The PDK used here is IHP SG13G2 with a modified .lib file: the timing, capacitance and power values were changed, while the .lef, .gds and wire RC files are unchanged. All results below are for the modified .lib, and differ from what the original PDK gives.

<file path="src/rtl/wb_arbiter.sv">
// Write-back arbiter for the register-file write port: merges never-stalled ALU results with
// load returns buffered in a small FIFO, and reports pending writes for RAW hazard stalls.
module wb_arbiter #(
  parameter int unsigned DATA_W  = 32,
  parameter int unsigned ADDR_W  = 6,
  parameter int unsigned DEPTH   = 4,
  parameter bit          DROP_R0 = 1'b1
) (
  input  logic              clk,
  input  logic              reset,
  input  logic              alu_valid,
  input  logic [ADDR_W-1:0] alu_addr,
  input  logic [DATA_W-1:0] alu_data,
  input  logic              mem_valid,
  output logic              mem_ready,
  input  logic [ADDR_W-1:0] mem_addr,
  input  logic [DATA_W-1:0] mem_data,
  output logic              stall_req,
  input  logic [ADDR_W-1:0] rs1,
  input  logic [ADDR_W-1:0] rs2,
  output logic              pend1,
  output logic              pend2,
  output logic              we3,
  output logic [ADDR_W-1:0] addr3,
  output logic [DATA_W-1:0] writeData3
);

  localparam int unsigned PTR_W = $clog2(DEPTH);
  localparam int unsigned CNT_W = $clog2(DEPTH + 1);

  logic [ADDR_W-1:0] r_addr_mem [DEPTH];
  logic [DATA_W-1:0] r_data_mem [DEPTH];
  logic [DEPTH-1:0]  r_vld;
  logic [PTR_W-1:0]  r_wr_ptr;
  logic [PTR_W-1:0]  r_rd_ptr;
  logic [CNT_W-1:0]  r_count;
  logic              r_we3;
  logic [ADDR_W-1:0] r_addr3;
  logic [DATA_W-1:0] r_data3;

  logic w_full;
  logic w_empty;
  logic w_mem_r0;
  logic w_alu_r0;
  logic w_push;
  logic w_pop;
  logic w_alu_sel;
  logic w_pend1;
  logic w_pend2;

  assign w_full    = (r_count == CNT_W'(DEPTH));
  assign w_empty   = (r_count == '0);
  assign w_mem_r0  = DROP_R0 && (mem_addr == '0);
  assign w_alu_r0  = DROP_R0 && (alu_addr == '0);
  // An r0 load still handshakes; it is simply never stored.
  assign w_push    = mem_valid && !w_full && !w_mem_r0;
  assign w_alu_sel = alu_valid && !w_alu_r0;
  assign w_pop     = !w_alu_sel && !w_empty;

  assign mem_ready  = !w_full;
  assign stall_req  = (r_count >= CNT_W'(DEPTH - 1));
  assign we3        = r_we3;
  assign addr3      = r_addr3;
  assign writeData3 = r_data3;
  assign pend1      = w_pend1;
  assign pend2      = w_pend2;

  always_comb begin
    w_pend1 = r_we3 && (r_addr3 == rs1);
    w_pend2 = r_we3 && (r_addr3 == rs2);
    for (int i = 0; i < int'(DEPTH); i++) begin
      if (r_vld[i] && (r_addr_mem[i] == rs1)) w_pend1 = 1'b1;
      if (r_vld[i] && (r_addr_mem[i] == rs2)) w_pend2 = 1'b1;
    end
    if (DROP_R0 && (rs1 == '0)) w_pend1 = 1'b0;
    if (DROP_R0 && (rs2 == '0)) w_pend2 = 1'b0;
  end

  always_ff @(posedge clk) begin
    if (w_push) begin
      r_addr_mem[r_wr_ptr] <= mem_addr;
      r_data_mem[r_wr_ptr] <= mem_data;
    end
  end

  always_ff @(posedge clk or posedge reset) begin
    if (reset) begin
      r_vld    <= '0;
      r_wr_ptr <= '0;
      r_rd_ptr <= '0;
      r_count  <= '0;
      r_we3    <= 1'b0;
      r_addr3  <= '0;
      r_data3  <= '0;
    end else begin
      if (w_push) begin
        r_vld[r_wr_ptr] <= 1'b1;
        r_wr_ptr        <= r_wr_ptr + PTR_W'(1);
      end
      if (w_pop) begin
        r_vld[r_rd_ptr] <= 1'b0;
        r_rd_ptr        <= r_rd_ptr + PTR_W'(1);
      end
      case ({w_push, w_pop})
        2'b10:   r_count <= r_count + CNT_W'(1);
        2'b01:   r_count <= r_count - CNT_W'(1);
        default: r_count <= r_count;
      endcase
      // Strict priority: ALU first, then FIFO head; otherwise hold address/data.
      if (w_alu_sel) begin
        r_we3   <= 1'b1;
        r_addr3 <= alu_addr;
        r_data3 <= alu_data;
      end else if (w_pop) begin
        r_we3   <= 1'b1;
        r_addr3 <= r_addr_mem[r_rd_ptr];
        r_data3 <= r_data_mem[r_rd_ptr];
      end else begin
        r_we3 <= 1'b0;
      end
    end
  end

endmodule

</file>
<file path="config.mk">
export PLATFORM = ihp-sg13g2
export DESIGN_NAME = wb_arbiter
export DESIGN_NICKNAME = d
export VERILOG_FILES = /design/src/rtl/wb_arbiter.sv
export SDC_FILE = /design/constraint.sdc
export NUM_CORES = 1
export LEC_CHECK = 0
export BUFFER_PORTS_ARGS = -buffer_cell sg13g2_buf_2
export CORE_MARGIN = 20
export CORE_UTILIZATION = 50
export CTS_BUF_LIST = sg13g2_buf_4
export DETAILED_ROUTE_END_ITERATION = 6
export GPL_TIMING_DRIVEN = 0
export LIB_FILES = /design/modified/sg13g2_stdcell_typ_1p20V_25C.lib
export PLACE_DENSITY = 0.75
export SETUP_SLACK_MARGIN = 0.4
export SYNTH_ARGS = -nofsm -noshare
export SYNTH_HDL_FRONTEND = slang
export SYNTH_SLANG_ARGS = --single-unit
</file>
<file path="constraint.sdc">
create_clock -name clk -period 1.2 [get_ports clk]
set_input_delay 0.12 -clock clk [delete_from_list [all_inputs] [get_ports clk]]
set_output_delay 0.12 -clock clk [all_outputs]
set_load 0.01 [all_outputs]
</file>
<file path="ihp-sg13g2_excerpts/config.mk">
# Some lines of ihp-sg13g2/config.mk
# A value set with ?= is a default, which the design's own settings replace.
export DONT_USE_CELLS += \
sg13g2_lgcp_1 \
sg13g2_sighold \
sg13g2_slgcp_1 \
sg13g2_dfrbp_2
export CORE_MARGIN ?= 17.5
export PLACE_DENSITY ?= 0.65
export MIN_ROUTING_LAYER    ?= Metal2
export MAX_ROUTING_LAYER    ?= Metal5
</file>
<file path="ihp-sg13g2_excerpts/tech.lef">
# Some lines of ihp-sg13g2/lef/sg13g2_tech.lef
LAYER Metal2
  TYPE ROUTING ;
  DIRECTION VERTICAL ;
  PITCH 0.48 ;
  WIDTH 0.20 ;
END Metal2
LAYER Metal3
  TYPE ROUTING ;
  DIRECTION HORIZONTAL ;
  PITCH 0.42 ;
  WIDTH 0.20 ;
END Metal3
LAYER Metal4
  TYPE ROUTING ;
  DIRECTION VERTICAL ;
  PITCH 0.48 ;
  WIDTH 0.20 ;
END Metal4
LAYER Metal5
  TYPE ROUTING ;
  DIRECTION HORIZONTAL ;
  PITCH 0.42 ;
  WIDTH 0.20 ;
END Metal5
# Some lines of ihp-sg13g2/lef/sg13g2_stdcell.lef
SITE CoreSite
  CLASS CORE ;
  SIZE 0.48 BY 3.78 ;
END CoreSite
</file>
<file path="ihp-sg13g2_excerpts/setRC.tcl">
# Some lines of ihp-sg13g2/setRC.tcl
# Resistance in kohm and capacitance in pF, per um of wire. Final timing uses extracted values instead.
set_layer_rc -layer Metal2 -resistance 2.53519E-03 -capacitance 1.69121E-04
set_layer_rc -layer Metal3 -resistance 1.54329E-03 -capacitance 1.82832E-04
set_layer_rc -layer Metal4 -resistance 6.31424E-04 -capacitance 1.66454E-04
set_layer_rc -layer Metal5 -resistance 6.84051E-04 -capacitance 8.57431E-05
set_wire_rc -signal -resistance 2.07259E-03 -capacitance 1.73072E-04
set_wire_rc -clock -resistance 2.48603E-03 -capacitance 1.44812E-04
</file>
<file path="ihp-sg13g2_excerpts/modified/cells.lib">
/* Modified .lib (not the original IHP SG13G2 values) */
/* An excerpt, not the whole library; the values are the modified ones that the flow read. It holds,
   for a selection of cell families, the type with the most instances after synthesis. Some cells of
   the worst setup path after synthesis are included. Delay tables are given for some arcs of that
   path, cut to the rows and columns near its slews and loads. Where several tables fit an arc's
   edges, the slowest sets its delay; tables that set no delay on this path are left out. The other
   tables are samples, cut to their first index points. Other cells, attributes and tables are
   omitted. */
/* /design/modified/sg13g2_stdcell_typ_1p20V_25C.lib (modified) */
library (sg13g2_stdcell_typ_1p20V_25C) {
  delay_model : table_lookup;
  capacitive_load_unit (1,pf);
  leakage_power_unit : "1pW";
  time_unit : "1ns";
  voltage_unit : "1V";
  input_threshold_pct_fall : 50;
  input_threshold_pct_rise : 50;
  nom_voltage : 1.2;
  output_threshold_pct_fall : 50;
  output_threshold_pct_rise : 50;
  slew_lower_threshold_pct_fall : 20;
  slew_lower_threshold_pct_rise : 20;
  slew_upper_threshold_pct_fall : 80;
  slew_upper_threshold_pct_rise : 80;
  power_lut_template (POWER_7x7ds1) {
    variable_1 : input_transition_time;
    variable_2 : total_output_net_capacitance;
  }
  lu_table_template (TIMING_DELAY_7x7ds1) {
    variable_1 : input_net_transition;
    variable_2 : total_output_net_capacitance;
  }
  power_lut_template (passive_POWER_7x1ds1) {
    variable_1 : input_transition_time;
  }
  cell (sg13g2_a21oi_1) {
    area : 9.072;
    cell_leakage_power : 175.15;
    pin (Y) {
      direction : "output";
      function : "!((A1*A2)+B1)";
    }
    pin (A1) {
      direction : "input";
      capacitance : 0.0036167;
    }
    pin (A2) {
      direction : "input";
      capacitance : 0.00365939;
    }
    pin (B1) {
      direction : "input";
      capacitance : 0.00345395;
    }
  }
  cell (sg13g2_a221oi_1) {
    area : 14.5152;
    pin (Y) {
      direction : "output";
      function : "!((A1*A2)+(B1*B2)+C1)";
      timing () {
        related_pin : "B2";
        timing_sense : negative_unate;
        timing_type : combinational;
        when : "(A1 * !A2 * B1 * !C1)";
        cell_rise (TIMING_DELAY_7x7ds1) {
          index_1 ("0.0186, 0.0966");
          index_2 ("0.001, 0.0234");
          values ( \
            "0.0751352, 0.21483", \
            "0.0953869, 0.236313" \
          );
        }
      }
    }
    pin (A1) {
      direction : "input";
      capacitance : 0.00355986;
    }
    pin (A2) {
      direction : "input";
      capacitance : 0.00360296;
    }
    pin (B1) {
      direction : "input";
      capacitance : 0.00350944;
    }
    pin (B2) {
      direction : "input";
      capacitance : 0.00362471;
    }
    pin (C1) {
      direction : "input";
      capacitance : 0.00342708;
    }
  }
  cell (sg13g2_and2_1) {
    area : 9.072;
    cell_leakage_power : 140.362;
    pin (X) {
      direction : "output";
      function : "(A*B)";
      timing () {
        related_pin : "A";
        timing_sense : positive_unate;
        timing_type : combinational;
        cell_rise (TIMING_DELAY_7x7ds1) {
          index_1 ("0.0186, 0.0966, 0.174");
          index_2 ("0.001, 0.0234, 0.039");
          values ( \
            "0.078894, 0.160748, 0.212754", \
            "0.1172, 0.200212, 0.252128", \
            "0.142337, 0.226332, 0.278517" \
          );
        }
      }
    }
    pin (A) {
      direction : "input";
      capacitance : 0.0032799;
    }
    pin (B) {
      direction : "input";
      capacitance : 0.00327159;
    }
  }
  cell (sg13g2_buf_1) {
    area : 7.2576;
    cell_leakage_power : 93.7694;
    pin (X) {
      direction : "output";
      function : "A";
    }
    pin (A) {
      direction : "input";
      capacitance : 0.0024671;
    }
  }
  cell (sg13g2_buf_16) {
    area : 45.36;
    pin (X) {
      direction : "output";
      function : "A";
      timing () {
        related_pin : "A";
        timing_sense : positive_unate;
        timing_type : combinational;
        cell_fall (TIMING_DELAY_7x7ds1) {
          index_1 ("0.0186, 0.0966");
          index_2 ("0.001, 0.3744");
          values ( \
            "0.0587043, 0.120491", \
            "0.093146, 0.156136" \
          );
        }
      }
    }
    pin (A) {
      direction : "input";
      capacitance : 0.0185844;
    }
  }
  cell (sg13g2_dfrbpq_1) {
    area : 48.9888;
    cell_leakage_power : 689.197;
    pin (Q) {
      direction : "output";
      function : "IQ";
      timing () {
        related_pin : "CLK";
        timing_sense : non_unate;
        timing_type : rising_edge;
        cell_rise (TIMING_DELAY_7x7ds1) {
          index_1 ("0.0186, 0.0966");
          index_2 ("0.001, 0.0234");
          values ( \
            "0.101603, 0.144011", \
            "0.126024, 0.168806" \
          );
        }
      }
    }
    pin (CLK) {
      direction : "input";
      capacitance : 0.00321283;
      internal_power () {
        rise_power (passive_POWER_7x1ds1) {
          index_1 ("0.0186, 0.0966");
          values ( \
            "0.0140294, 0.0135388" \
          );
        }
      }
    }
    pin (D) {
      direction : "input";
      capacitance : 0.00164676;
    }
    pin (RESET_B) {
      direction : "input";
      capacitance : 0.00590053;
    }
    ff (IQ,IQN) {
      clear : "RESET_B'";
      clocked_on : "CLK";
      next_state : "D";
    }
  }
  cell (sg13g2_inv_1) {
    area : 5.4432;
    cell_leakage_power : 78.124;
    pin (Y) {
      direction : "output";
      function : "!(A)";
    }
    pin (A) {
      direction : "input";
      capacitance : 0.00378503;
    }
  }
  cell (sg13g2_inv_4) {
    area : 10.8864;
    pin (Y) {
      direction : "output";
      function : "!(A)";
      timing () {
        related_pin : "A";
        timing_sense : negative_unate;
        timing_type : combinational;
        cell_fall (TIMING_DELAY_7x7ds1) {
          index_1 ("0.0186, 0.0966");
          index_2 ("0.001, 0.0936");
          values ( \
            "0.0165899, 0.0735566", \
            "0.0326199, 0.120031" \
          );
        }
      }
    }
    pin (A) {
      direction : "input";
      capacitance : 0.0148119;
    }
  }
  cell (sg13g2_mux2_1) {
    area : 18.144;
    cell_leakage_power : 367.045;
    pin (X) {
      direction : "output";
      function : "(!S*A0)+(S*A1)";
      timing () {
        related_pin : "S";
        timing_sense : negative_unate;
        timing_type : combinational;
        when : "(A0 * !A1)";
        cell_rise (TIMING_DELAY_7x7ds1) {
          index_1 ("0.0186, 0.0966");
          index_2 ("0.001, 0.0234, 0.039");
          values ( \
            "0.0762709, 0.121971, 0.150801", \
            "0.0982496, 0.144018, 0.172858" \
          );
        }
      }
      internal_power () {
        related_pin : "S";
        rise_power (POWER_7x7ds1) {
          index_1 ("0.0186, 0.0966, 0.174");
          index_2 ("0.001, 0.0234, 0.039");
          values ( \
            "0.0171551, 0.0178744, 0.0179264", \
            "0.0169825, 0.0176653, 0.0177757", \
            "0.0169235, 0.0174725, 0.017589" \
          );
        }
      }
    }
    pin (A0) {
      direction : "input";
      capacitance : 0.00328105;
    }
    pin (A1) {
      direction : "input";
      capacitance : 0.00340384;
    }
    pin (S) {
      direction : "input";
      capacitance : 0.00595937;
    }
  }
  cell (sg13g2_nand2_1) {
    area : 7.2576;
    cell_leakage_power : 115.369;
    pin (Y) {
      direction : "output";
      function : "!(A*B)";
    }
    pin (A) {
      direction : "input";
      capacitance : 0.00279935;
    }
    pin (B) {
      direction : "input";
      capacitance : 0.00288878;
    }
  }
  cell (sg13g2_nand2_2) {
    area : 10.8864;
    pin (Y) {
      direction : "output";
      function : "!(A*B)";
      timing () {
        related_pin : "B";
        timing_sense : negative_unate;
        timing_type : combinational;
        cell_fall (TIMING_DELAY_7x7ds1) {
          index_1 ("0.0186, 0.0966, 0.174");
          index_2 ("0.001, 0.0468");
          values ( \
            "0.0218009, 0.0865703", \
            "0.0372811, 0.110599", \
            "0.0459721, 0.131107" \
          );
        }
      }
    }
    pin (A) {
      direction : "input";
      capacitance : 0.00542387;
    }
    pin (B) {
      direction : "input";
      capacitance : 0.00554174;
    }
  }
  cell (sg13g2_nor2b_1) {
    area : 9.072;
    cell_leakage_power : 121.14;
    pin (Y) {
      direction : "output";
      function : "!(A+!B_N)";
    }
    pin (A) {
      direction : "input";
      capacitance : 0.0032743;
    }
    pin (B_N) {
      direction : "input";
      capacitance : 0.00253784;
    }
  }
  cell (sg13g2_nor2b_2) {
    area : 12.7008;
    pin (Y) {
      direction : "output";
      function : "!(A+!B_N)";
      timing () {
        related_pin : "B_N";
        timing_sense : positive_unate;
        timing_type : combinational;
        cell_rise (TIMING_DELAY_7x7ds1) {
          index_1 ("0.0186, 0.0966, 0.174");
          index_2 ("0.001, 0.0468");
          values ( \
            "0.0542045, 0.147648", \
            "0.080443, 0.173968", \
            "0.0978627, 0.191935" \
          );
        }
      }
    }
    pin (A) {
      direction : "input";
      capacitance : 0.00635225;
    }
    pin (B_N) {
      direction : "input";
      capacitance : 0.00300213;
    }
  }
  cell (sg13g2_o21ai_1) {
    area : 9.072;
    cell_leakage_power : 164.632;
    pin (Y) {
      direction : "output";
      function : "!((A1+A2)*B1)";
      timing () {
        related_pin : "A1";
        timing_sense : negative_unate;
        timing_type : combinational;
        cell_rise (TIMING_DELAY_7x7ds1) {
          index_1 ("0.0186, 0.0966");
          index_2 ("0.001, 0.0234");
          values ( \
            "0.0588205, 0.196792", \
            "0.0839065, 0.225308" \
          );
        }
      }
    }
    pin (A1) {
      direction : "input";
      capacitance : 0.00380985;
    }
    pin (A2) {
      direction : "input";
      capacitance : 0.00377488;
    }
    pin (B1) {
      direction : "input";
      capacitance : 0.00362688;
    }
  }
  cell (sg13g2_or2_1) {
    area : 9.072;
    cell_leakage_power : 110.299;
    pin (X) {
      direction : "output";
      function : "(A+B)";
      timing () {
        related_pin : "A";
        timing_sense : positive_unate;
        timing_type : combinational;
        cell_rise (TIMING_DELAY_7x7ds1) {
          index_1 ("0.0186, 0.0966");
          index_2 ("0.001, 0.0234");
          values ( \
            "0.0411477, 0.0893089", \
            "0.0682772, 0.11682" \
          );
        }
      }
    }
    pin (A) {
      direction : "input";
      capacitance : 0.00306125;
    }
    pin (B) {
      direction : "input";
      capacitance : 0.00284843;
    }
  }
  cell (sg13g2_tiehi) {
    area : 7.2576;
    cell_leakage_power : 44.7109;
    pin (L_HI) {
      direction : "output";
      function : "1";
    }
  }
  cell (sg13g2_xor2_1) {
    area : 14.5152;
    cell_leakage_power : 212.54;
    pin (X) {
      direction : "output";
      function : "(A^B)";
      timing () {
        related_pin : "A";
        timing_sense : non_unate;
        timing_type : combinational;
        cell_rise (TIMING_DELAY_7x7ds1) {
          index_1 ("0.0186, 0.0966, 0.174");
          index_2 ("0.001, 0.0234, 0.039");
          values ( \
            "0.0669479, 0.21736, 0.320378", \
            "0.0995671, 0.255094, 0.358447", \
            "0.119529, 0.286858, 0.391076" \
          );
        }
      }
      internal_power () {
        related_pin : "B";
        rise_power (POWER_7x7ds1) {
          index_1 ("0.0186, 0.0966");
          index_2 ("0.001, 0.0234");
          values ( \
            "0.00808949, 0.00761283", \
            "0.00729617, 0.00723297" \
          );
        }
      }
    }
    pin (A) {
      direction : "input";
      capacitance : 0.00580272;
    }
    pin (B) {
      direction : "input";
      capacitance : 0.00518697;
    }
  }
}
</file>
Results with the modified .lib:
The excerpt's cells in the synthesized netlist
Cells by type: dfrbpq_1 (count 202, area 9895.7 um^2); mux2_1 (count 155, area 2812.3 um^2); xor2_1 (count 41, area 595.1 um^2); a21oi_1 (count 37, area 335.7 um^2); o21ai_1 (count 36, area 326.6 um^2); nand2_1 (count 35, area 254.0 um^2); nor2b_1 (count 33, area 299.4 um^2); buf_1 (count 21, area 152.4 um^2); inv_1 (count 17, area 92.5 um^2); buf_16 (count 6, area 272.2 um^2); a221oi_1 (count 5, area 72.6 um^2); nor2b_2 (count 2, area 25.4 um^2); nand2_2 (count 2, area 21.8 um^2); and2_1 (count 2, area 18.1 um^2); inv_4 (count 1, area 10.9 um^2); or2_1 (count 1, area 9.1 um^2); tiehi (count 1, area 7.3 um^2); types not in the excerpt (17) (count 153, area 2828.3 um^2); total (count 750, area 18029.4 um^2).

Slew, load and delay along the worst setup path after synthesis
No wires, ideal clock.

Kind: reg-to-reg. Clock arrival at the launching flip-flop: 0.0000 ns.

Arc by arc: dfrbpq_1 (timing arc CLK to Q, transitions rise to rise, input transition 0.0000 ns, fanout 1, load capacitance 0.0095 pF, cell delay 0.1118 ns, output arrival 0.1118 ns); buf_8 (timing arc A to X, transitions rise to rise, input transition 0.0323 ns, fanout 7, load capacitance 0.0358 pF, cell delay 0.0709 ns, output arrival 0.1827 ns); inv_4 (timing arc A to Y, transitions rise to fall, input transition 0.0295 ns, fanout 3, load capacitance 0.0091 pF, cell delay 0.0242 ns, output arrival 0.2068 ns); a221oi_1 (timing arc B2 to Y, transitions fall to rise, input transition 0.0155 ns, fanout 1, load capacitance 0.0042 pF, cell delay 0.0943 ns, output arrival 0.3012 ns); buf_4 (timing arc A to X, transitions rise to rise, input transition 0.0853 ns, fanout 7, load capacitance 0.0290 pF, cell delay 0.1206 ns, output arrival 0.4218 ns); nor2b_2 (timing arc B_N to Y, transitions rise to rise, input transition 0.0446 ns, fanout 2, load capacitance 0.0113 pF, cell delay 0.0840 ns, output arrival 0.5057 ns); nand2_2 (timing arc B to Y, transitions rise to fall, input transition 0.0471 ns, fanout 1, load capacitance 0.0039 pF, cell delay 0.0317 ns, output arrival 0.5374 ns); buf_4 (timing arc A to X, transitions fall to fall, input transition 0.0206 ns, fanout 3, load capacitance 0.0260 pF, cell delay 0.0751 ns, output arrival 0.6125 ns); buf_16 (timing arc A to X, transitions fall to fall, input transition 0.0322 ns, fanout 10, load capacitance 0.0714 pF, cell delay 0.0764 ns, output arrival 0.6889 ns); buf_16 (timing arc A to X, transitions fall to fall, input transition 0.0275 ns, fanout 10, load capacitance 0.0590 pF, cell delay 0.0723 ns, output arrival 0.7612 ns); mux2_1 (timing arc S to X, transitions fall to rise, input transition 0.0253 ns, fanout 1, load capacitance 0.0016 pF, cell delay 0.0795 ns, output arrival 0.8407 ns).

Data arrival time: 0.8407 ns. Data required time: 1.1253 ns. Slack: 0.2846 ns.

Results with the modified .lib:
==> flow_metrics.env <==
export IMPL_layout_drive_gt1_share=0.3001
export IMPL_min_period_ns=1.180
export IMPL_yosysTopAreaCell="dfrbpq_1"
export IMPL_overflow=0
export IMPL_tapCellCount=0
export IMPL_netlist_top_cells_area="dfrbpq_1 55%, mux2_1 16%, mux4_1 8.0%"
export IMPL_worstSkewPairLatency_ns=0.38
export IMPL_clkSinkCount=202
export IMPL_htreeDepth=3
export IMPL_final_cells=1293
export IMPL_cp_arrival_ns=1.46
export IMPL_whs_path_depth=6
export IMPL_use_metal3=0.1564
export IMPL_status="finished, final reports clean"
export IMPL_switching_share=0.2125
export IMPL_leakagePower_uw=0.7801
export IMPL_dpl_hpwl_um=28490
export IMPL_finalCritPeriodShare=0.9834
export IMPL_coreArea_um2=35120
export IMPL_drt_total_wl_um=45140
export IMPL_maxCapViolations=0
export IMPL_combPwrFrac=0.459
export IMPL_track_usage=0.1020
export IMPL_final_max_slew_violation_count=0
export IMPL_tightest_slew_ns=0.3174
export IMPL_drt_iter0_drc=409
export IMPL_antenna_found_initial=0
export IMPL_fp_dieArea_um2=52850
export IMPL_avgSynthCellArea_um2=24.04
export IMPL_fin_skew_ns=0.02277
export IMPL_synth_seq_cells=202
export IMPL_grt_busiest_layer="Metal2"
export IMPL_worstPathRequired_ns=1.48
export IMPL_portBuffers=121
export IMPL_drtPass1Iterations=4
export IMPL_die_h_um=229.9
export IMPL_grt_util_metal2=0.2621
export IMPL_wl_per_cell_um=34.91
export IMPL_ys_warnings_count=1
export IMPL_max_freq_mhz=847.4
export IMPL_path_max_fanout=5
export IMPL_reg2reg_depth=13
export IMPL_pre_cts_slack_ns=-0.5035
export IMPL_internal_power_uw=33760
export IMPL_syn2layout_area_growth_pct=46.75
export IMPL_cts_root_buf="buf_4"
export IMPL_gp_congestion=0.5129
export IMPL_switchingPower_uw=9110
export IMPL_fin_util=0.7534
export IMPL_drcViolationCount=0
export IMPL_cts_buffers=45
export IMPL_fin_nets=1367
export IMPL_use_metal4=0.0006678
export IMPL_vias_per_cell=5.977
export IMPL_fp_dieW_um=229.9
export IMPL_seqPwrFrac=0.449
export IMPL_clk_path_buf_depth=3
export IMPL_endpoint_kind="flip-flop"
export IMPL_vias=7728
export IMPL_clk_pin_slew_ns=0.05
export IMPL_relSlewSlack=0.8734
export IMPL_fin_hold_ws_ns=0.1245
export IMPL_rsz0062_at_grt="yes"
export IMPL_grt_pass1_vias=7926
export IMPL_ios=135
export IMPL_cts_tree="done"
export IMPL_critPathKind="reg2reg"
export IMPL_synth_distinct_cells=34
export IMPL_setup_viol=0
export IMPL_grt_pass1_wl_um=60550
export IMPL_hold_viol=0
export IMPL_postRouteAntennaNets=0
export IMPL_fanout_violations=0
export IMPL_initial_core_util=0.5134
export IMPL_ys_seq_area_frac=0.5489
export IMPL_setup_ws_ns=0.01995
export IMPL_startpoint_type="flip-flop"
export IMPL_grt_start_max_net_pins=9
export IMPL_p_per_area_nw_per_um2=1620
export IMPL_peakVddDrop_mv=18.97
export IMPL_dp_cells=1069
export IMPL_netlist_area_um2=18030
export IMPL_holdCritPathClass="in2reg"
export IMPL_netlist_instances=750
export IMPL_num_rows=49
export IMPL_synth_top_area_share=0.5489
export IMPL_p_clk_frac=0.092
export IMPL_antenna_cells=0
==> path summary, 6_finish.rpt <==
kind                                    from                end  slack, ns
setup / recovery                  r_count[1]        r_wr_ptr[1]       0.02
hold / removal                   alu_addr[0]           addr3[2]       0.12
setup reg to reg                  r_count[1]        r_wr_ptr[1]       0.02
hold reg to reg            r_data_mem[3][23]  r_data_mem[3][23]       0.21
max in group asynchronous              reset           r_vld[1]       0.62
min in group asynchronous              reset     writeData3[17]       0.13
==> final cells by class <==
| type | count | area (um^2) |
|---|---|---|
| flip-flops and latches | 202 | 9936 |
| fillers | 1270 | 8658 |
| multi-input cells | 466 | 7412 |
| repair buffers | 327 | 5654 |
| plain buffers | 63 | 1448 |
| tie cells | 152 | 1103 |
| clock buffers | 49 | 711.2 |
| inverters | 18 | 105.2 |
| clock inverters | 16 | 90.72 |
==> per-stage QoR <==
stage / instance area [um^2] / power, uW / TNS, ns
2_1_floorplan: 19190 / 29560 / 0
3_3_place_gp: 20290 / 32020 / 0
3_5_place_dp: 20630 / 32620 / -27.59
4_1_cts: 24940 / 40140 / 0
5_1_grt: 26460 / 44100 / -0.1196
6_report: 26460 / 42870 / 0
==> worst max-delay path, cell delays in order, from the launching register on <==
cell	delay, ns
dfrbpq_2	0.14
buf_8	0.07
inv_4	0.03
a221oi_1	0.11
buf_4	0.14
nand2_2	0.04
buf_2	0.07
buf_2	0.07
buf_2	0.06
buf_2	0.06
buf_2	0.07
buf_2	0.07
buf_2	0.07
xnor2_1	0.10
==> placed cells by master, fill, tap and decap left out, types with 2 or more instances in the layout <==
master and n:
a21o_1 2, a21oi_1 3, a21oi_2 35, a221oi_1 5
a22oi_1 9, and2_2 3, buf_1 52, buf_16 68
buf_2 144, buf_4 57, buf_8 40, dfrbpq_1 180
dfrbpq_2 22, dlygate4sd3_1 78, inv_1 30, inv_2 3
mux2_1 155, mux4_1 38, nand2_1 34, nand2_2 3
nand4_1 7, nor2_1 5, nor2b_1 33, nor2b_2 2
nor3_1 8, nor3_2 3, nor4_1 9, nor4_2 5
o21ai_1 36, tiehi 152, xnor2_1 25, xor2_1 41
==> power by group through the flow <==
stage / clock [uW] / sequential, uW / combinational (uW)
final: 3960 / 19300 / 19700
after global routing: 4210 / 19500 / 20400
after CTS: 3880 / 19100 / 17200
after detailed placement: 0 / 19100 / 13500
after global placement: 0 / 19000 / 13000
after floorplan: 0 / 18800 / 10800
==> state kept, by name, summed over array words and instances, names as in the netlist <==
signal,count
r_count,3
writeData3,32
we3,1
r_wr_ptr,2
addr3,6
r_rd_ptr,2
r_data_mem,128
r_addr_mem,24
r_vld,4
==> cell families after synthesis <==
logic type                after synthesis  synth area share
buffers and inverters                  81           0.05454
AOI/OAI and AO/OA                      90           0.04839
DFF                                   202            0.5489
other                                   1         0.0004025
xor gates and xnor gates               66           0.05314
and+or+nand+nor                       117           0.05837
muxes                                 193            0.2363
==> repair_timing <==
item,in CTS,in global routing
pin swaps,15,52
resized for setup,217,123
setup endpoints to repair,203,206
setup buffers,48,33
hold endpoints to repair,190,0
hold buffers,78,0
==> cells in the mapped netlist <==
master and number:
inv_1 17, nand4_1 7, nor2b_1 33, xnor2_1 25, tiehi 1, and4_1 1, buf_4 13, nand2_2 2
a221oi_1 5, and2_2 1, nand2b_2 1, dfrbpq_1 202, xor2_1 41, or2_1 1, mux4_1 38, buf_2 19
and2_1 2, inv_4 1, nand2_1 35, nor2b_2 2, nor2_1 5, a21o_1 2, a21oi_2 1, nor4_1 14
buf_1 21, a22oi_1 9, buf_8 4, nand3_1 1, a21oi_1 37, o21ai_1 36, mux2_1 155, nor2_2 1
buf_16 6, nor3_1 11
==> layer usage <==
layer   wire [um]  up-vias
Metal1          -     3797
Metal2      24670     3708
Metal3      18410      221
Metal4       2047        2
Metal5         11        -
(Power assumes the default switching activity.)
